===== src/rtl/vga_plot_fifo.sv =====
// Purpose: clip drawing-engine pixel plots to the screen and buffer on-screen pixels for the VGA adapter.
// Latency: a pixel accepted at edge N is presented on out_* with out_plot=1 after edge N, and can be popped at edge N+1.
// Backpressure: in_ready is low only when the FIFO is full; out_ready low holds the head entry stable.
//
// Ports:
//   clk, rst_n                    single clock; asynchronous active-low reset
//   in_x/in_y/in_colour/in_plot   upstream pixel and valid; in_ready is the upstream ready
//   out_x/out_y/out_colour        head-of-FIFO pixel; out_plot is valid, out_ready is the downstream accept
//   clear_stats                   synchronous clear of both statistics counters
//   written_count, clipped_count  saturating counts of popped pixels and of clipped pixels

// Generic synchronous FIFO: one write port and one read port, registered occupancy count.
// Latency: written data is visible at the read port one edge after the write.
// Backpressure: wr_rdy depends only on the registered count, so a read never opens a write in the same cycle.
module fifo #(
    parameter int WIDTH = 8,
    parameter int DEPTH = 8
) (
    input  logic                       clk,
    input  logic                       rst_n,
    input  logic                       wr_vld,
    input  logic [WIDTH-1:0]           wr_dat,
    output logic                       wr_rdy,
    output logic                       rd_vld,
    output logic [WIDTH-1:0]           rd_dat,
    input  logic                       rd_rdy,
    output logic [$clog2(DEPTH):0]     count
);
    localparam int AW = $clog2(DEPTH);
    localparam logic [AW:0] FULL_C = (AW+1)'(DEPTH);

    logic [WIDTH-1:0] mem [DEPTH];
    logic [AW-1:0]    wr_ptr;
    logic [AW-1:0]    rd_ptr;
    logic             push;
    logic             pop;

    assign wr_rdy = (count != FULL_C);
    assign rd_vld = (count != '0);
    assign push   = wr_vld && wr_rdy;
    assign pop    = rd_vld && rd_rdy;

    // The head slot is always presented, so the storage is reset to give
    // all-zero read data straight out of reset.
    assign rd_dat = mem[rd_ptr];

    always_ff @(posedge clk or negedge rst_n) begin
        if (!rst_n) begin
            for (int i = 0; i < DEPTH; i++) begin
                mem[i] <= '0;
            end
        end else if (push) begin
            mem[wr_ptr] <= wr_dat;
        end
    end

    // Pointers wrap naturally because DEPTH is a power of two.
    always_ff @(posedge clk or negedge rst_n) begin
        if (!rst_n) begin
            wr_ptr <= '0;
            rd_ptr <= '0;
            count  <= '0;
        end else begin
            if (push) begin
                wr_ptr <= wr_ptr + 1'b1;
            end
            if (pop) begin
                rd_ptr <= rd_ptr + 1'b1;
            end
            case ({push, pop})
                2'b10:   count <= count + 1'b1;
                2'b01:   count <= count - 1'b1;
                default: count <= count;
            endcase
        end
    end
endmodule

module vga_plot_fifo #(
    parameter int DEPTH    = 8,
    parameter int SCREEN_W = 160,
    parameter int SCREEN_H = 120
) (
    input  logic        clk,
    input  logic        rst_n,
    input  logic [7:0]  in_x,
    input  logic [6:0]  in_y,
    input  logic [2:0]  in_colour,
    input  logic        in_plot,
    output logic        in_ready,
    output logic [7:0]  out_x,
    output logic [6:0]  out_y,
    output logic [2:0]  out_colour,
    output logic        out_plot,
    input  logic        out_ready,
    input  logic        clear_stats,
    output logic [15:0] written_count,
    output logic [15:0] clipped_count
);
    typedef struct packed {
        logic [7:0] x;
        logic [6:0] y;
        logic [2:0] colour;
    } pix_t;

    localparam logic [7:0] W_LIM = 8'(SCREEN_W);
    localparam logic [6:0] H_LIM = 7'(SCREEN_H);

    pix_t                   in_dat;
    pix_t                   out_dat;
    logic                   in_bounds;
    logic                   accept;
    logic                   pop;
    logic [$clog2(DEPTH):0] count;

    assign in_dat    = '{x: in_x, y: in_y, colour: in_colour};
    assign in_bounds = (in_x < W_LIM) && (in_y < H_LIM);

    // An off-screen pixel still completes the upstream handshake; it simply
    // never reaches the FIFO write port.
    assign accept = in_plot && in_ready;
    assign pop    = out_plot && out_ready;

    fifo #(
        .WIDTH ($bits(pix_t)),
        .DEPTH (DEPTH)
    ) u_fifo (
        .clk    (clk),
        .rst_n  (rst_n),
        .wr_vld (in_plot && in_bounds),
        .wr_dat (in_dat),
        .wr_rdy (in_ready),
        .rd_vld (out_plot),
        .rd_dat (out_dat),
        .rd_rdy (out_ready),
        .count  (count)
    );

    assign out_x      = out_dat.x;
    assign out_y      = out_dat.y;
    assign out_colour = out_dat.colour;

    // Statistics: clear takes priority over a same-cycle increment.
    always_ff @(posedge clk or negedge rst_n) begin
        if (!rst_n) begin
            written_count <= '0;
            clipped_count <= '0;
        end else if (clear_stats) begin
            written_count <= '0;
            clipped_count <= '0;
        end else begin
            if (pop && (written_count != 16'hFFFF)) begin
                written_count <= written_count + 16'd1;
            end
            if (accept && !in_bounds && (clipped_count != 16'hFFFF)) begin
                clipped_count <= clipped_count + 16'd1;
            end
        end
    end
endmodule


===== config.mk =====
export PLATFORM = asap7
export DESIGN_NAME = vga_plot_fifo
export DESIGN_NICKNAME = d
export VERILOG_FILES = /design/src/rtl/vga_plot_fifo.sv
export SDC_FILE = /design/constraint.sdc
export NUM_CORES = 1
export LEC_CHECK = 0
export BUFFER_PORTS_ARGS = -buffer_cell BUFx4_ASAP7_75t_R
export CAP_MARGIN = 20
export CORE_MARGIN = 1.5
export CORE_UTILIZATION = 42
export CORNER = TC
export DETAILED_ROUTE_END_ITERATION = 8
export PLACE_DENSITY = 0.74
export SLEW_MARGIN = 20
export SYNTH_ARGS = -nofsm -noshare
export SYNTH_HDL_FRONTEND = slang
export SYNTH_SLANG_ARGS = --single-unit

===== constraint.sdc =====
# times in ps, capacitances in fF
create_clock -name clk -period 345 [get_ports clk]
set_clock_uncertainty 15 [all_clocks]
set_input_delay 69 -clock clk [delete_from_list [all_inputs] [get_ports clk]]
set_output_delay 69 -clock clk [all_outputs]
set_load 1 [all_outputs]

# After elaboration in Yosys (flattened, before gate mapping)
# Index checks and enable logic that the tools add are counted.
# Widths: inputs -> output; s select.
# totals
ramBits	0
romBits	0
mem_count	0
ff_bits	186
wordCells	56
out_inout_bits	52
latchBits	0
inputBits	23
# classes
mux	11
n_addsub	6
eq_ne	5
n_mul	0
n_div	0
bitwise_logic	2
reduce_logical	14
n_shift	0
n_lt_le_gt_ge	5
# op_table
cell	count
$bwmux 144	1
$mux 16	4
$bmux 18 s3	1
$demux 18 s3	1
$mux 18	3
$add 16x1->16 const B	2
$ne 16x16->1 const B	2
$logic_and 1x1->1	9
$ge 4x4->1 const B	2
$lt 8x8->1 const B	1
$not 3->4	2
$pmux 4 s2	1
$lt 7x7->1 const B	1
$add 3x1->3 const B	2
$reduce_bool 2->1	3
$add 4x1->4 const B	1
$lt 4x1->1 const B	1
$ne 4x4->1 const B	1
$reduce_bool 4->1	1
$sub 4x1->4 const B	1
$eq 2x1->1 const B	1
$eq 2x2->1 const B	1
$logic_not 1->1	1

# Longest topological paths before layout
# Gate-level depths: netlist (run 1).
# depth
word_depth	7
mapped_depth	9
ltp_nobuf	8

# Cells and area by module
# From an unflattened synthesis (run 1), not the netlist that was laid out.
# unflattened
hier_cells	1018
area_unflattened_um2	148.876
# modules_own_cells
mod	seq_area_each_um2	n_inst	area_per_inst_um2	cells_each
fifo	58.378	1	122.239	829
vga_plot_fifo	12.131	1	26.638	189

# Least setup slack after synthesis (run 1)
# OpenSTA, ideal clock, no wires.
# synth_path
path_kind	register to register
start	reg u_fifo.count[3]
end	reg u_fifo.count[2]
period_less_slack_ps	352.9
arrival_ps	319.0
stages_incl_launch_ff	10
required_ps	311.1
setup_time_ps	18.9
path_buffers	1
path_slack_ps	-7.9
cell_sequence	DFFASRHQNx1 AND4x1 OR2x2 BUFx2 AO21x1 INVx1 FAx1 OR4x1 OA21x2 XOR2x2
# synth_via
elab_chain_len	4
elab_cells_between_ends	8
cone_classes	3 x eq/ne; 1 x mux; 4 x reduce/logical
# synth_lines
item	line	source
start: declaration	27	output logic [$clog2(DEPTH):0] count
start signal: assignment	71	2'b10: count <= count + 1'b1;
start signal: assignment	72	2'b01: count <= count - 1'b1;
start signal: assignment	73	default: count <= count;
$ne 4x4->1 or $reduce_bool 4->1 (tied branches)	38, 39	
$logic_and 1x1->1, on equally long branches	40, 41	
$eq 2x1->1 or $eq 2x2->1 (tied branches)	70	case ({push, pop})
$pmux 4 s2 or $reduce_bool 2->1 (tied branches)	--	
# Several ways; a longest one is shown, not always the timed one.
# A chain may end at the register's enable or synchronous reset.

# Worst setup path after layout (run 1)
# layout_path
start	reg u_fifo.rd_ptr[1]
end	out out_x[7]
# layout_via
elab_chain_len	4
# layout_lines
item	line	source
start: declaration	34	logic [AW-1:0] rd_ptr;
start signal: assignment	68	rd_ptr <= rd_ptr + 1'b1;
$not 3->4 (implied by the code)	45	assign rd_dat = mem[rd_ptr];
$bmux 18 s3	45	
$mux 18 (implied by the code) (2 in series)	45	
end: declaration	91	output logic [7:0] out_x,
# No other way between the ends. The select of a mux whose other input is x is not followed.

==> flow_summary.yaml, run 1 <==
routing:
  drc_errors: 0
  vias: 10320
  detail_route.vias_per_cell: 7.135
  wire_per_inst_um: 2.199
  drt_iter0_drc: 199
  first_pass_iters: 3
  wirelength_um: 3182
  ant_nets: 0
place:
  port-buffer-count: 74
  dp_hpwl_um: 1956
  placed_cells: 1382
  placed_area_um2: 164.9
  gp_congestion: 0.5572
finish:
  area_growth_pct: 18.75
  design_area_um2: 175.6
  fill_cells: 1691
  diodes: 0
  drive_gt1_share_pct: 37.05
  instances_no_fill: 1447
  seq_area_um2: 70.51
  multi_input_area_um2: 64.30
  final_common_cell: "NAND2x1"
  final_nets: 1321
  layout_common_cells: "NAND2x1, DFFASRHQNx1, TIEHIx1"
die:
  chipHeight_um: 21.76
  start_util_pct: 42.36
  dieWidth_um: 21.76
  design.die.area_um2: 473.7
  num_rows: 69
  fp.coreArea_um2: 349.1
  io_pins: 75
sta:
  maxSlewHeadroom_pct: 47.77
  worst_slew_pin_slew_ps: 167.1
  drv_slew: 0
  setup_viol: 18
  fin_crit_ps: 416.5
  finalHoldViolations: 0
  setup_tns_ps: -1228
  fmax_ghz: 2.401
  fin_ws_ps: -71.46
  rsz0062_at_grt: "true"
  post-route-period-util_pct: 120.7
grt:
  grt_max_degree: 107
  grt_pass1_wl_um: 4970
  track_usage_pct: 8.064
  grt_pass1_vias: 9142
  grt_overflow: 0
worst_setup_path:
  worstSetupPathType: "reg2out"
  crit_fanout: 8
  r2r_end: "u_fifo.mem[54]$_DFFE_PN0P_"
  cp-end-kind: "primary output"
  critPathMaxStageDelay_ps: 61
  rrSetupSlack_ps: 10
  ff2ff_path_depth: 7
  worstSetupStartpointType: "flip-flop"
  critPathRequiredTime_ps: 261
  timing.rr.start: "u_fifo.count[2]$_DFFE_PN0P_"
  cp_data_arrival_time_ps: 332
  critPathSlowestCell: "DFFASRHQNx1"
  crit_path_cell_trace: "BUFx6f, BUFx3, BUFx16f, OR2x2, OAI21x1, AO21x1, OA21x2, BUFx4"
clock_tree:
  clkLatencyLatePin_ps: 86
  clock-sinks: 186
  h-tree-depth: 4
  path_clk_slew_ps: 21
  cts_tree: "built"
  ctsRootBufferMaster: "BUFx4"
  clk_path_buf_depth: 2
  cts_buffers: 17
synth:
  synth-main-ff-cell: "DFFASRHQNx1"
  yosysWarnings: 1
  avgSynthCellArea_um2: 0.1471
  synth_seq_cells: 186
  ys_async_sr_fraction_pct: 100.0
  netlist_area_um2: 147.9
  ys_seq_area_share_pct: 47.68
  synth.distinct_cells: 35
  syn_inst: 1005
power:
  pwr-share-clk_pct: 15.1
  p_per_area_nw_per_um2: 19590
  switchingPower_mw: 1.151
  seqPwrFrac_pct: 34.7
  power_leakage_nw: 131.6
  p_comb_share_pct: 50.2
  ir_drop_mv: 5.746
  p_int_mw: 2.290
  switching_share_pct: 33.46
status:
  violations: "negative setup slack"
  status: "finished with violations"
job:
  drv_cap: 0
min_path:
  min_path_type: "in2reg"
  worstHoldStart: "in_colour[1]"
  hold_end: "u_fifo.mem[37]$_DFFE_PN0P_"
  whs_path_depth: 2
power by group through the flow:
stage	Clock (mW)	Sequential (mW)	Combinational, mW
floorplan	0	1.19	1.28
global placement	0	1.21	1.52
detailed placement	0	1.21	1.53
CTS	0.525	1.19	1.72
global route	0.543	1.21	1.80
finish	0.521	1.19	1.73
synthesized netlist by cell type, drive strengths merged, types with 5 or more instances:
master / n / area [um^2]
AND2: 12 / 1.050
AND3: 12 / 1.050
AND4: 5 / 0.5395
AO21: 25 / 2.187
AOI21: 5 / 0.5832
BUF: 73 / 8.879
DFFASRHQN: 186 / 70.51
INV: 102 / 4.476
NAND2: 211 / 18.46
NOR2: 8 / 0.6998
OA21: 173 / 17.66
OA211: 59 / 6.882
OAI21: 22 / 2.566
OR2: 25 / 2.187
OR3: 30 / 2.624
OR4: 15 / 1.531
OR5: 12 / 1.400
XNOR2: 13 / 2.085
metrics by stage:
stage                     utilization, %  hold slack [ps]  setup slack, ps  total power, mW
after floorplan                        -            32.84           -5.368            2.462
after global placement             47.24            46.56           0.6911            2.727
after detailed placement           47.24            47.20           -1.912            2.743
after CTS                          50.06            1.451           -70.40            3.436
after global routing               50.31          0.01867           -79.79            3.551
final                              50.31            3.255           -71.46            3.441
routing by layer:
layer,vias to the layer above,GRT usage (%),wire [um]
M1,3740,-,-
M2,5784,19.33,1151
M3,745,16.25,1587
M4,55,2.292,398
M5,0,1.437,45
M6,0,0,0
M7,-,0,0
worst max-delay path: cells and delay by family, from the launching register on:
family                 cells  cell delay [ps]
buffers and inverters      4              103
and+or+nand+nor            1               24
DFF                        1               61
AOI/OAI and AO/OA          3               53
worst max-delay path by stage:
| stage | endpoint | slack, ps | from | depth (start not counted) |
|---|---|---|---|---|
| after floorplan | u_fifo.count[2]$_DFFE_PN0P_ | -5 | u_fifo.count[3]$_DFFE_PN0P_ | 9 |
| after global placement | u_fifo.count[2]$_DFFE_PN0P_ | 0.7 | in_y[3] | 9 |
| after detailed placement | u_fifo.count[2]$_DFFE_PN0P_ | -2 | in_y[3] | 9 |
| after CTS | out_y[5] | -70 | u_fifo.rd_ptr[1]$_DFFE_PN0P_ | 7 |
| after global routing | out_x[1] | -80 | u_fifo.rd_ptr[1]$_DFFE_PN0P_ | 7 |
| final | out_x[7] | -71 | u_fifo.rd_ptr[1]$_DFFE_PN0P_ | 8 |
cell families (layout without fill, tap and decap cells):
| group | Yosys count | count (layout) | synth area share [%] |
|---|---|---|---|
| buffers and inverters | 175 | 293 | 9.031 |
| AND/OR/NAND/NOR | 335 | 335 | 20.46 |
| adder cells (fa/ha/maj) | 1 | 1 | 0.1380 |
| flip-flops | 186 | 186 | 47.68 |
| XOR/XNOR | 14 | 14 | 1.518 |
| other | 1 | 186 | 0.02958 |
| AO/OA/AOI/OAI | 293 | 294 | 21.15 |
sequential cells by signal (all words and copies together) (netlist names):
signal,flops
u_fifo.wr_ptr,3
u_fifo.count,4
clipped_count,16
u_fifo.rd_ptr,3
u_fifo.mem,144
written_count,16
layout make-up:
class / instances / share of cell area, %
Sequential cell: 186 / 40.15
Multi-Input combinational cell: 644 / 36.61
Clock buffer: 24 / 2.623
Timing Repair Buffer: 160 / 10.73
Clock inverter: 7 / 0.3653
Inverter: 102 / 2.599
Tie cell: 186 / 4.633
Tap cell: 138 / 2.291
repair_timing:
action | CTS | global route
gates resized for setup | 35 | 5
pin swaps | 8 | 9
setup buffers | 14 | 3
hold buffers | 3 | 4
endpoints found under the hold margin | 42 | 13
cloned | 9 | 3
setup endpoints to repair | 20 | 97
Power figures use the tool's default switching activity.
==> run 2, diff against run 1 <==
--- a/config.mk
+++ b/config.mk
@@ -7,11 +7,13 @@
 export LEC_CHECK = 0
 export BUFFER_PORTS_ARGS = -buffer_cell BUFx4_ASAP7_75t_R
 export CAP_MARGIN = 20
+export CELL_PAD_IN_SITES_DETAIL_PLACEMENT = 0
+export CELL_PAD_IN_SITES_GLOBAL_PLACEMENT = 1
 export CORE_MARGIN = 1.5
 export CORE_UTILIZATION = 42
 export CORNER = TC
 export DETAILED_ROUTE_END_ITERATION = 8
-export PLACE_DENSITY = 0.74
+export PLACE_DENSITY = 0.85
 export SLEW_MARGIN = 20
 export SYNTH_ARGS = -nofsm -noshare
 export SYNTH_HDL_FRONTEND = slang
==> run 2 against run 1 <==
Via count down 1.1%. The run still ends with negative setup slack unresolved. Non-clock buffer count down 2. Clock-buffer cell count up 2. Highest routed layer unchanged. Die area unchanged. Worst setup slack worse by 4.0 ps. Clock power about the same. Wire length down 2.4%. Final cell count down 0.14%. Combinational power about the same. Critical path depth down 1. Critical path type unchanged.
==> flow_summary.yaml, run 2 (synthesized netlist as in run 1, its figures left out) <==
routing:
  drt_iter0_drc: 223
  detail_route.vias_per_cell: 7.068
  wire_per_inst_um: 2.149
  first_pass_iters: 3
  wirelength_um: 3105
  vias: 10210
  drc_errors: 0
  ant_nets: 0
die:
  dieWidth_um: 21.76
  num_rows: 69
  chipHeight_um: 21.76
  fp.coreArea_um2: 349.1
  design.die.area_um2: 473.7
  start_util_pct: 42.36
  io_pins: 75
min_path:
  min_path_type: "in2reg"
worst_setup_path:
  critPathRequiredTime_ps: 261
  worstSetupStartpointType: "flip-flop"
  crit_fanout: 12
  cp-end-kind: "primary output"
  cp_data_arrival_time_ps: 336
  worstSetupPathType: "reg2out"
finish:
  final_common_cell: "NAND2x1"
  layout_common_cells: "NAND2x1, DFFASRHQNx1, TIEHIx1"
  drive_gt1_share_pct: 36.73
  seq_area_um2: 70.51
  top_register: "u_fifo.mem"
  multi_input_area_um2: 63.98
  area_growth_pct: 18.00
  largest_registers: "u_fifo.mem: 144 flops, clipped_count: 16 flops, written_count: 16 flops"
  instances_no_fill: 1445
  fill_cells: 1716
  final_nets: 1318
  design_area_um2: 174.5
  largest_register_ffs: 144
  diodes: 0
status:
  violations: "negative setup slack"
  status: "finished with violations"
grt:
  grt_pass1_vias: 9225
  grt_overflow: 0
  track_usage_pct: 7.987
  grt_pass1_wl_um: 4928
  grt_max_degree: 60
sta:
  fin_crit_ps: 420.5
  whs_ps: 2.429
  finalHoldViolations: 0
  rsz0062_at_grt: "true"
  post-route-period-util_pct: 121.9
  maxSlewHeadroom_pct: 58.87
  drv_slew: 0
  setup_tns_ps: -1261
  fmax_ghz: 2.378
  fin_ws_ps: -75.47
  worst_slew_pin_slew_ps: 131.6
  setup_viol: 18
job:
  drv_cap: 0
clock_tree:
  cts_tree: "built"
  ctsRootBufferMaster: "BUFx4"
  clkLatencyLatePin_ps: 87
  h-tree-depth: 4
  path_clk_slew_ps: 22
  clk_path_buf_depth: 2
  clock-sinks: 186
  cts_buffers: 17
place:
  placed_cells: 1383
  gp_congestion: 0.5563
  placed_area_um2: 164.6
  dp_hpwl_um: 2020
  port-buffer-count: 74
power:
  power_leakage_nw: 130.2
  ir_drop_mv: 5.724
  total_power_mw: 3.417
  p_per_area_nw_per_um2: 19580
## run 2: cell types whose count changed in the layout (fill, tap and decap cells not counted), sizes merged
| cell | delta |
|---|---|
| INV | -1 |
| OAI21 | -1 |
## run 2: layout make-up
class                      count  share of cell area, %
clock inverter                 6                 0.3426
inverter                     102                  2.615
tap                          138                  2.306
clock buffer                  26                  2.682
tie                          186                  4.662
timing repair buffer         158                  10.33
multi-input combinational    643                  36.66
sequential                   186                  40.40
## run 2: layer usage
| metal | wire length [um] | vias to the layer above | global-route usage (%) |
|---|---|---|---|
| M7 | 0 | - | 0 |
| M6 | 0 | 0 | 0 |
| M5 | 49 | 0 | 1.664 |
| M4 | 325 | 60 | 2.130 |
| M3 | 1541 | 610 | 16.04 |
| M2 | 1188 | 5810 | 19.16 |
| M1 | - | 3733 | - |
## run 2: path summary, 6_finish.rpt
check / start / end / slack [ps] / cells past startpoint
max: u_fifo.rd_ptr[0]$_DFFE_PN0P_ / out_x[6] / -75 / 7
min: in_colour[1] / u_fifo.mem[1]$_DFFE_PN0P_ / 2 / 2
max reg2reg: u_fifo.count[1]$_DFFE_PN0P_ / u_fifo.mem[93]$_DFFE_PN0P_ / 11 / 6
min reg2reg: clipped_count[15]$_DFFE_PN0P_ / clipped_count[15]$_DFFE_PN0P_ / 47 / 1
max in group asynchronous: rst_n / u_fifo.mem[136]$_DFFE_PN0P_ / 247 / 3
min in group asynchronous: rst_n / u_fifo.mem[27]$_DFFE_PN0P_ / 6 / 3
## run 2: repair_timing
item | CTS | global route
resized for setup | 58 | 7
gates cloned | 8 | 0
setup buffers | 10 | 4
setup endpoints to repair | 20 | 57
hold buffers | 3 | 5
hold endpoints to repair | 29 | 22
pin swaps | 10 | 2
## run 2: through the flow
step                util, %  worst slack [ps]
global placement      47.15            -4.619
detailed placement    47.15            -7.229
CTS                   49.74            -73.65
finish                49.99            -75.47
floorplan                 -            -5.368
global route          49.99            -88.39
## run 2: critical path, stage by stage (launching register included)
cell         delay [ps]
DFFASRHQNx1          65
BUFx6f               32
BUFx12f              26
NAND2x1              10
OA211x2              35
OR3x1                29
OA21x2               18
BUFx4                26
## run 2: power by group
part           leakage [nW]  switching (mW)  internal (mW)
clock                  7.58           0.240          0.284
sequential             34.0           0.209          0.984
combinational          88.6           0.692           1.01
